**src/rtl/trigger_delay_multi.sv**
```systemverilog
// Multi-channel trigger delay: one synchronised, edge-detected trigger fanned
// out to NUM_CH channels, each with its own delay queue, pulse width, enable
// and one-shot/continuous arming.
module trigger_delay_multi #(
    parameter int NUM_CH      = 4,
    parameter int CNT_W       = 32,
    parameter int WID_W       = 16,
    parameter int QUEUE_DEPTH = 4,
    parameter int SYNC_STAGES = 3,
    localparam int CH_W       = (NUM_CH > 1) ? $clog2(NUM_CH) : 1,
    localparam int PTR_W      = $clog2(QUEUE_DEPTH)
) (
    input  logic              clk,
    input  logic              rst_n,
    input  logic              trigger_in,
    input  logic [1:0]        edge_type,
    input  logic              cfg_wr,
    input  logic [CH_W-1:0]   cfg_ch,
    input  logic [CNT_W-1:0]  cfg_delay,
    input  logic [WID_W-1:0]  cfg_width,
    input  logic              cfg_enable,
    input  logic              cfg_oneshot,
    input  logic [NUM_CH-1:0] arm,
    input  logic [NUM_CH-1:0] flush,
    output logic [NUM_CH-1:0] trigger_out,
    output logic [NUM_CH-1:0] busy,
    output logic [NUM_CH-1:0] armed,
    output logic [NUM_CH-1:0] overflow,
    output logic [CNT_W-1:0]  trig_count
);

    typedef struct packed {
        logic [CNT_W-1:0] delay;
        logic [WID_W-1:0] width;
        logic             enable;
        logic             oneshot;
    } cfg_t;

    logic [SYNC_STAGES-1:0] sync_q;
    logic                   sync_d;
    logic                   evt_raw;
    logic                   evt_q;
    logic [CNT_W-1:0]       now_q;

    // Edge detection on the synchronised level, selected by edge_type
    // NOTE: every signal written here gets a default first, so no path leaves it unassigned and no latch is inferred.
    always_comb begin
        evt_raw = 1'b0;
        unique case (edge_type)
            2'b00:   evt_raw = sync_q[SYNC_STAGES-1] & ~sync_d;
            2'b01:   evt_raw = ~sync_q[SYNC_STAGES-1] & sync_d;
            2'b10:   evt_raw = sync_q[SYNC_STAGES-1] ^ sync_d;
            default: evt_raw = 1'b0;
        endcase
    end

    // Synchroniser chain, edge register and the registered one-cycle event pulse
    // NOTE: sequential state uses non-blocking assignments so every flop samples pre-edge values.
    always_ff @(posedge clk or negedge rst_n) begin
        if (!rst_n) begin
            sync_q <= '0;
            sync_d <= 1'b0;
            evt_q  <= 1'b0;
        end else begin
            sync_q <= {sync_q[SYNC_STAGES-2:0], trigger_in};
            sync_d <= sync_q[SYNC_STAGES-1];
            evt_q  <= evt_raw;
        end
    end

    // Free-running timestamp and accepted-event counter, both wrap naturally
    always_ff @(posedge clk or negedge rst_n) begin
        if (!rst_n) begin
            now_q      <= '0;
            trig_count <= '0;
        end else begin
            now_q <= now_q + CNT_W'(1);
            if (evt_q) trig_count <= trig_count + CNT_W'(1);
        end
    end

    for (genvar c = 0; c < NUM_CH; c++) begin : g_ch
        cfg_t             cfg_q;
        logic             armed_q;
        logic             ovf_q;
        logic             out_q;
        logic [WID_W-1:0] remain_q;
        logic [CNT_W-1:0] mem [QUEUE_DEPTH];
        logic [PTR_W-1:0] rd_ptr;
        logic [PTR_W-1:0] wr_ptr;
        logic [PTR_W:0]   count;
        logic             armed_eff;
        logic             accept;
        logic             full;
        logic             push;
        logic             pop;
        logic [WID_W-1:0] width_eff;

        // Per-channel capture, maturity and pulse-width decisions
        always_comb begin
            armed_eff = armed_q | (arm[c] & cfg_q.oneshot);
            accept    = evt_q & cfg_q.enable & (~cfg_q.oneshot | armed_eff);
            full      = (count == (PTR_W+1)'(QUEUE_DEPTH));
            push      = accept & ~full;
            pop       = (count != '0) && (mem[rd_ptr] == now_q);
            width_eff = (cfg_q.width == '0) ? WID_W'(1) : cfg_q.width;
        end

        // Configuration register; a coincident event still sees the old value
        always_ff @(posedge clk or negedge rst_n) begin
            if (!rst_n) begin
                cfg_q.delay   <= '0;
                cfg_q.width   <= WID_W'(1);
                cfg_q.enable  <= 1'b0;
                cfg_q.oneshot <= 1'b0;
            end else if (cfg_wr && (cfg_ch == CH_W'(c))) begin
                cfg_q.delay   <= cfg_delay;
                cfg_q.width   <= cfg_width;
                cfg_q.enable  <= cfg_enable;
                cfg_q.oneshot <= cfg_oneshot;
            end
        end

        // Arming: arm is applied before capture, a one-shot capture disarms
        always_ff @(posedge clk or negedge rst_n) begin
            if (!rst_n)                                     armed_q <= 1'b0;
            else if (accept && cfg_q.oneshot && !flush[c])  armed_q <= 1'b0;
            else                                            armed_q <= armed_eff;
        end

        // Target storage; the target is the timestamp of the cycle the entry must pop in,
        // one past now+delay because the entry only becomes visible the cycle after capture
        // NOTE: queue storage has no reset; validity is carried entirely by count and the pointers.
        always_ff @(posedge clk) begin
            if (push && !flush[c]) mem[wr_ptr] <= now_q + cfg_q.delay + CNT_W'(1);
        end

        // Queue pointers, occupancy and sticky overflow; flush wins over push and pop
        always_ff @(posedge clk or negedge rst_n) begin
            if (!rst_n) begin
                rd_ptr <= '0;
                wr_ptr <= '0;
                count  <= '0;
                ovf_q  <= 1'b0;
            end else if (flush[c]) begin
                rd_ptr <= '0;
                wr_ptr <= '0;
                count  <= '0;
                ovf_q  <= 1'b0;
            end else begin
                if (push) wr_ptr <= wr_ptr + PTR_W'(1);
                if (pop)  rd_ptr <= rd_ptr + PTR_W'(1);
                count <= count + (PTR_W+1)'(push) - (PTR_W+1)'(pop);
                if (accept && full) ovf_q <= 1'b1;
            end
        end

        // Output pulse; a pop during an active pulse reloads the width with no gap
        always_ff @(posedge clk or negedge rst_n) begin
            if (!rst_n) begin
                out_q    <= 1'b0;
                remain_q <= '0;
            end else if (flush[c]) begin
                out_q    <= 1'b0;
                remain_q <= '0;
            end else if (pop) begin
                out_q    <= 1'b1;
                remain_q <= width_eff - WID_W'(1);
            end else if (out_q) begin
                if (remain_q == '0) out_q <= 1'b0;
                else                remain_q <= remain_q - WID_W'(1);
            end
        end

        assign trigger_out[c] = out_q;
        assign busy[c]        = (count != '0) | out_q;
        assign armed[c]       = armed_q;
        assign overflow[c]    = ovf_q;
    end

endmodule

```
**config.mk**
```make
export PLATFORM = asap7
export DESIGN_NAME = trigger_delay_multi
export DESIGN_NICKNAME = d
export VERILOG_FILES = /design/src/rtl/trigger_delay_multi.sv
export SDC_FILE = /design/constraint.sdc
export NUM_CORES = 1
export LEC_CHECK = 0
export BUFFER_PORTS_ARGS = -buffer_cell BUFx2_ASAP7_75t_R
export CORE_MARGIN = 1.2
export CORE_UTILIZATION = 57
export CORNER = TC
export CTS_BUF_LIST = BUFx8_ASAP7_75t_R BUFx16f_ASAP7_75t_R
export DETAILED_ROUTE_END_ITERATION = 7
export PLACE_DENSITY = 0.79
export SYNTH_ARGS = -nofsm -noshare
export SYNTH_HDL_FRONTEND = slang
export SYNTH_SLANG_ARGS = --single-unit
```
**constraint.sdc**
```tcl
# times in ps, capacitances in fF
create_clock -name clk -period 575 [get_ports clk]
set_input_delay 28.75 -clock clk [delete_from_list [all_inputs] [get_ports clk]]
set_output_delay 28.75 -clock clk [all_outputs]
set_load 1 [all_outputs]
```
## Word-level counts from Yosys, hierarchy flattened

Memories as Yosys holds them, arrays and structs flattened.
Index checks and enable logic that the tools add are counted.

| word-level totals | value |
|---|---|
| word-level logic and storage cells | 284 |
| register bits | 373 |
| memories kept | 4 |
| output and inout port bits | 48 |
| input port bits | 66 |
| RAM bits | 512 |

| cells by class | value |
|---|---|
| multiplexer cells | 77 |
| bitwise gates (word level) | 41 |
| add/subtract/negate cells | 34 |
| equal/unequal tests | 17 |
| reductions and logical operators | 62 |

Memory list:

| name | depth | bits a word | read ports | clocked after Yosys merged registers in | wr ports | line | RTL |
|---|---|---|---|---|---|---|---|
| g_ch[0].mem | 4 | 32 | 1 | 0 | 1 | 88 | `logic [CNT_W-1:0] mem [QUEUE_DEPTH];` |
| g_ch[1].mem | 4 | 32 | 1 | 0 | 1 | 88 |  |
| g_ch[2].mem | 4 | 32 | 1 | 0 | 1 | 88 |  |
| g_ch[3].mem | 4 | 32 | 1 | 0 | 1 | 88 |  |

Operators with widths:

| cell | count |
|---|---|
| $mux W16 | 20 |
| $add A32 B1 Y32 const B | 6 |
| $add A32 B32 Y32 | 4 |
| $eq A32 B32 Y1 | 4 |
| $logic_not A16 Y1 | 8 |
| $sub A16 B1 Y16 const B | 8 |
| $mux W1 | 36 |
| $mux W2 | 16 |
| $logic_and A1 B1 Y1 | 24 |
| $reduce_bool A2 Y1 | 12 |
| $reduce_bool A3 Y1 | 8 |
| $and A1 B1 Y1 | 18 |
| $add A2 B1 Y2 const B | 8 |
| $add A3 B1 Y3 | 4 |
| $eq A3 B3 Y1 const B | 4 |
| $mux W3 | 4 |
| $ne A3 B3 Y1 const B | 4 |
| $or A1 B1 Y1 | 12 |
| $sub A3 B1 Y3 | 4 |
| $not A1 Y1 | 10 |
| $reduce_and A2 Y1 | 4 |
| $eq A2 B2 Y1 const B | 3 |
| $eq A2 B1 Y1 const B | 2 |
| $logic_not A1 Y1 | 4 |
| other kinds (3) | 4 |

## Longest topological paths before layout

| logic depth | value |
|---|---|
| depth in word-level cells | 8 |
| gate-level depth with buffers | 18 |
| gate-level depth less buffers | 16 |

## Worst setup path before layout

Ideal clock, no wire load.

| timing path | value |
|---|---|
| kind | register -> register |
| start point | register now_q[0] |
| end point | register now_q[31] |
| slack | -81.7 ps |
| arrival | 637.7 ps |
| cell stages (with the launch flop) | 14 |
| buffers on the path | 1 |
| setup time | 18.9 ps |
| data required time | 556.1 ps |
| period minus slack after synthesis | 656.7 ps |
| cell sequence | DFFASRHQNx1 BUFx2 OR5x1 OR4x1 OR4x1 OR3x1 OR5x1 OR3x1 OR5x1 OR4x1 OR3x1 OR2x2 OR3x1 XOR2x2 |

| on the way | value |
|---|---|
| longest elaborated chain between the ends | 1 |

RTL lines:

| element | line | RTL |
|---|---|---|
| start: declaration | 43 | `logic [CNT_W-1:0] now_q;` |
| start signal: assignment | 77 | `now_q <= now_q + CNT_W'(1);` |
| $add A32 B1 Y32 | 77 |  |

No other way between the ends.
A chain may end at the register's enable or synchronous reset.

## Final worst setup path

| timing path | value |
|---|---|
| start point | register trig_count[2] |
| end point | register trig_count[31] |

| on the way | value |
|---|---|
| longest elaborated chain between the ends | 1 |

RTL lines:

| element | line | RTL |
|---|---|---|
| start: declaration | 29 | `output logic [CNT_W-1:0] trig_count` |
| start signal: assignment | 78 | `if (evt_q) trig_count <= trig_count + CNT_W'(1);` |
| $add A32 B1 Y32 | 78 |  |

No other way between the ends.

==> results.py <==
metrics = {
    "outcome": {
        "status": "finished with violations",
        "violations": "slew limit, setup timing",
    },
    "logic_synthesis": {
        "yosys.area.top_type_share": 0.2009,
        "synth.area.top_cells": "DFFHQNx1 20%, DFFASRHQNx1 19%, NAND2x1 8.8%",
        "synth_top_cell_by_area": "DFFHQNx1",
        "ys_seq_area_frac": 0.3912,
        "synth-main-ff-cell": "DFFHQNx1",
        "syn_avg_cell_area_um2": 0.1341,
        "synth-seq-cells": 885,
        "asyncSetResetFlopFracSynth": 0.4215,
        "yosys_warnings": 1,
        "synth_cell_types": 39,
        "syn_area_um2": 743.0,
        "postSynthCellCount": 5539,
    },
    "worst_setup_path": {
        "crit_fanout": 2,
        "reg2reg_depth": 12,
        "reg2reg_from": "trig_count[2]",
        "crit_chain": "OR5x1 -> OR3x1 -> OR4x1 -> OR3x1 -> OR3x1 -> OR5x1 -> OR4x1 -> OR5x1 -> OR2x2 -> OR5x1 -> OR3x1 -> XNOR2x2",
        "critPathArrivalTime_ps": 669,
        "slowest_stage": "DFFASRHQNx1",
        "regToRegEndpoint": "trig_count[31]",
        "cp-start-kind": "register",
        "worstSetupPathType": "register to register",
        "rrSetupSlack_ps": -3,
        "end_kind": "register",
        "max_stage_delay_ps": 65,
        "crit_required_ps": 667,
    },
    "detailed_routing": {
        "drc": 0,
        "wirelength_mm": 16.87,
        "drtPass1Iterations": 4,
        "detail_route.wl_per_cell_um": 2.528,
        "postRouteAntennaNets": 0,
        "dr_total_vias": 52475,
        "drt_iter0_drc": 1223,
        "vias_per_cell": 7.863,
    },
    "floorplanning": {
        "dieArea_um2": 1483,
        "core-area_um2": 1293,
        "rows": 133,
        "initial_utilization": 0.5745,
        "die_w_um": 38.50,
        "die-height_um": 38.50,
        "pin_count": 114,
    },
    "clocking": {
        "numCtsBuffers": 49,
        "clkTransAtPathRegs_ps": 20,
        "cts_tree": "done",
        "cts_buffer_depth": 3,
        "clk_latency_ps": 111,
        "cts_max_level": 2,
        "cts_root_buf": "BUFx8",
        "cts_sinks": 885,
    },
    "timing": {
        "period_share": 1.004,
        "tightest_slew_ps": 325.7,
        "max_freq_mhz": 1731,
        "slew_violations": 15,
        "max-slew-margin-rel": -0.01786,
        "min_period_ps": 577.6,
        "finalSetupViolCount": 1,
        "rsz0062_at_grt": "true",
        "timing.final.hold_violations": 0,
        "whs_ps": 8.096,
        "fin_worst_skew_ps": 13.20,
        "worst_slack_ps": -2.576,
    },
    "global_route": {
        "grt_pass1_vias": 46336,
        "grt_max_degree": 76,
        "grt_pass1_wl_mm": 25.23,
        "grt_usage": 0.1322,
        "grt_overflow_total": 0,
    },
    "pwr": {
        "power.total_mw": 5.328,
        "powerDensity_nw_per_um2": 6448,
        "ir_worst_vdd_v": 0.003565,
        "power.leakage_nw": 722.7,
    },
    "finish": {
        "diodes": 0,
        "layout_common_cells": "741 x NAND2x1, 578 x OA21x2, 512 x DFFHQNx1",
        "final_cells": 6674,
        "layout.cells.most_common": "NAND2x1",
        "layout.nets": 6378,
        "drive_above_1_share": 0.3995,
        "syn_to_final_growth_pct": 11.20,
    },
    "placed_design": {
        "place_ws_ps": -10.83,
        "io_buffers": 113,
        "dp_hpwl_mm": 11.96,
        "place.gp.congestion": 0.6081,
        "dp.cells": 6222,
    },
    "hold_path": {
        "holdPathStages": 5,
        "hp-class": "input port to register",
        "min_to": "g_ch[3].cfg_q[41]",
        "min_from": "cfg_delay[23]",
    },
    "flow_run": {
        "cap_violations": 0,
    },
}
==> state kept, by name, indices dropped and copies added (netlist names) <==
signal,cells
g_ch.remain_q,64
g_ch.out_q,4
evt_q,1
g_ch.ovf_q,4
g_ch.cfg_q,200
now_q,32
g_ch.armed_q,4
sync_q,3
g_ch.wr_ptr,8
g_ch.mem,512
sync_d,1
g_ch.rd_ptr,8
trig_count,32
g_ch.count,12
==> how the worst max path moves through the flow <==
stage / endpoint / from / depth (start not counted)
3_5_place_dp: trig_count[31] / trig_count[2] / 12
6_report: trig_count[31] / trig_count[2] / 12
2_1_floorplan: trig_count[31] / trig_count[0] / 12
4_1_cts: now_q[31] / now_q[1] / 12
5_1_grt: trig_count[31] / trig_count[0] / 12
3_3_place_gp: trig_count[31] / trig_count[2] / 12
==> final cells by class <==
type	instances	area (um2)
Clock buffer	57	16.83
Clock inverter	35	4.010
Fill cell	6261	467.2
Inverter	421	18.49
Multi-Input combinational cell	3866	408.5
Sequential cell	885	290.7
Tap cell	333	9.710
Tie cell	373	16.32
Timing Repair Buffer	704	61.70
==> timing repair <==
action / 4_1_cts / 5_1_grt
setup buffers: 9 / 49
hold buffers: 299 / 0
endpoints found under the hold margin: 355 / 0
endpoints found under the setup margin: 29 / 53
gates cloned: 0 / 3
pin swaps: 15 / 77
==> where the power goes <==
part / leakage (nW) / internal (mW) / switching [mW]
sequential: 176 / 2.07 / 0.274
combinational: 517 / 0.949 / 0.694
clock: 30.0 / 0.650 / 0.685
==> layer usage <==
layer	vias to the layer above	wire length, um	global-route usage
M1	19600	-	-
M2	29216	5809	0.3171
M3	3378	8444	0.2774
M4	277	2211	0.02617
M5	4	403	0.02254
M6	0	2	0
M7	-	0	0
==> cells by family after synthesis <==
kind of cell | share of synthesized area
AO/OA/AOI/OAI | 0.2120
XOR/XNOR | 0.09044
adder cells (fa/ha/maj) | 0.02414
buffers and inverters | 0.06071
flip-flops | 0.3912
other | 0.00005887
AND/OR/NAND/NOR | 0.2214
==> cell usage after synthesis, drive strengths merged, types with 63 or more instances <==
cell type,n
AND2,149
AND3,111
AND4,63
AO21,439
BUF,366
DFFASRHQN,373
DFFHQN,512
INV,421
MAJ,118
NAND2,748
NOR2,331
OA21,578
OA211,243
OAI21,81
OR2,169
OR3,155
XNOR2,255
XOR2,164
==> metrics by stage <==
| step | util | TNS [ps] | area [um2] |
|---|---|---|---|
| after global placement | 0.5989 | -11.43 | 774.6 |
| after global routing | 0.6388 | -64.19 | 826.2 |
| after floorplan | - | -308.1 | 760.0 |
| after detailed placement | 0.5989 | -33.88 | 774.6 |
| after CTS | 0.6327 | -7.214 | 818.3 |
| final | 0.6388 | -2.576 | 826.2 |
==> worst max-delay path: cells and delay by family, from the launching register on <==
kind | cells | cell delay [ps]
DFF | 1 | 65
and+or+nand+nor | 11 | 463
xor gates and xnor gates | 1 | 30
No activity file was read; power rests on OpenSTA's default activity.
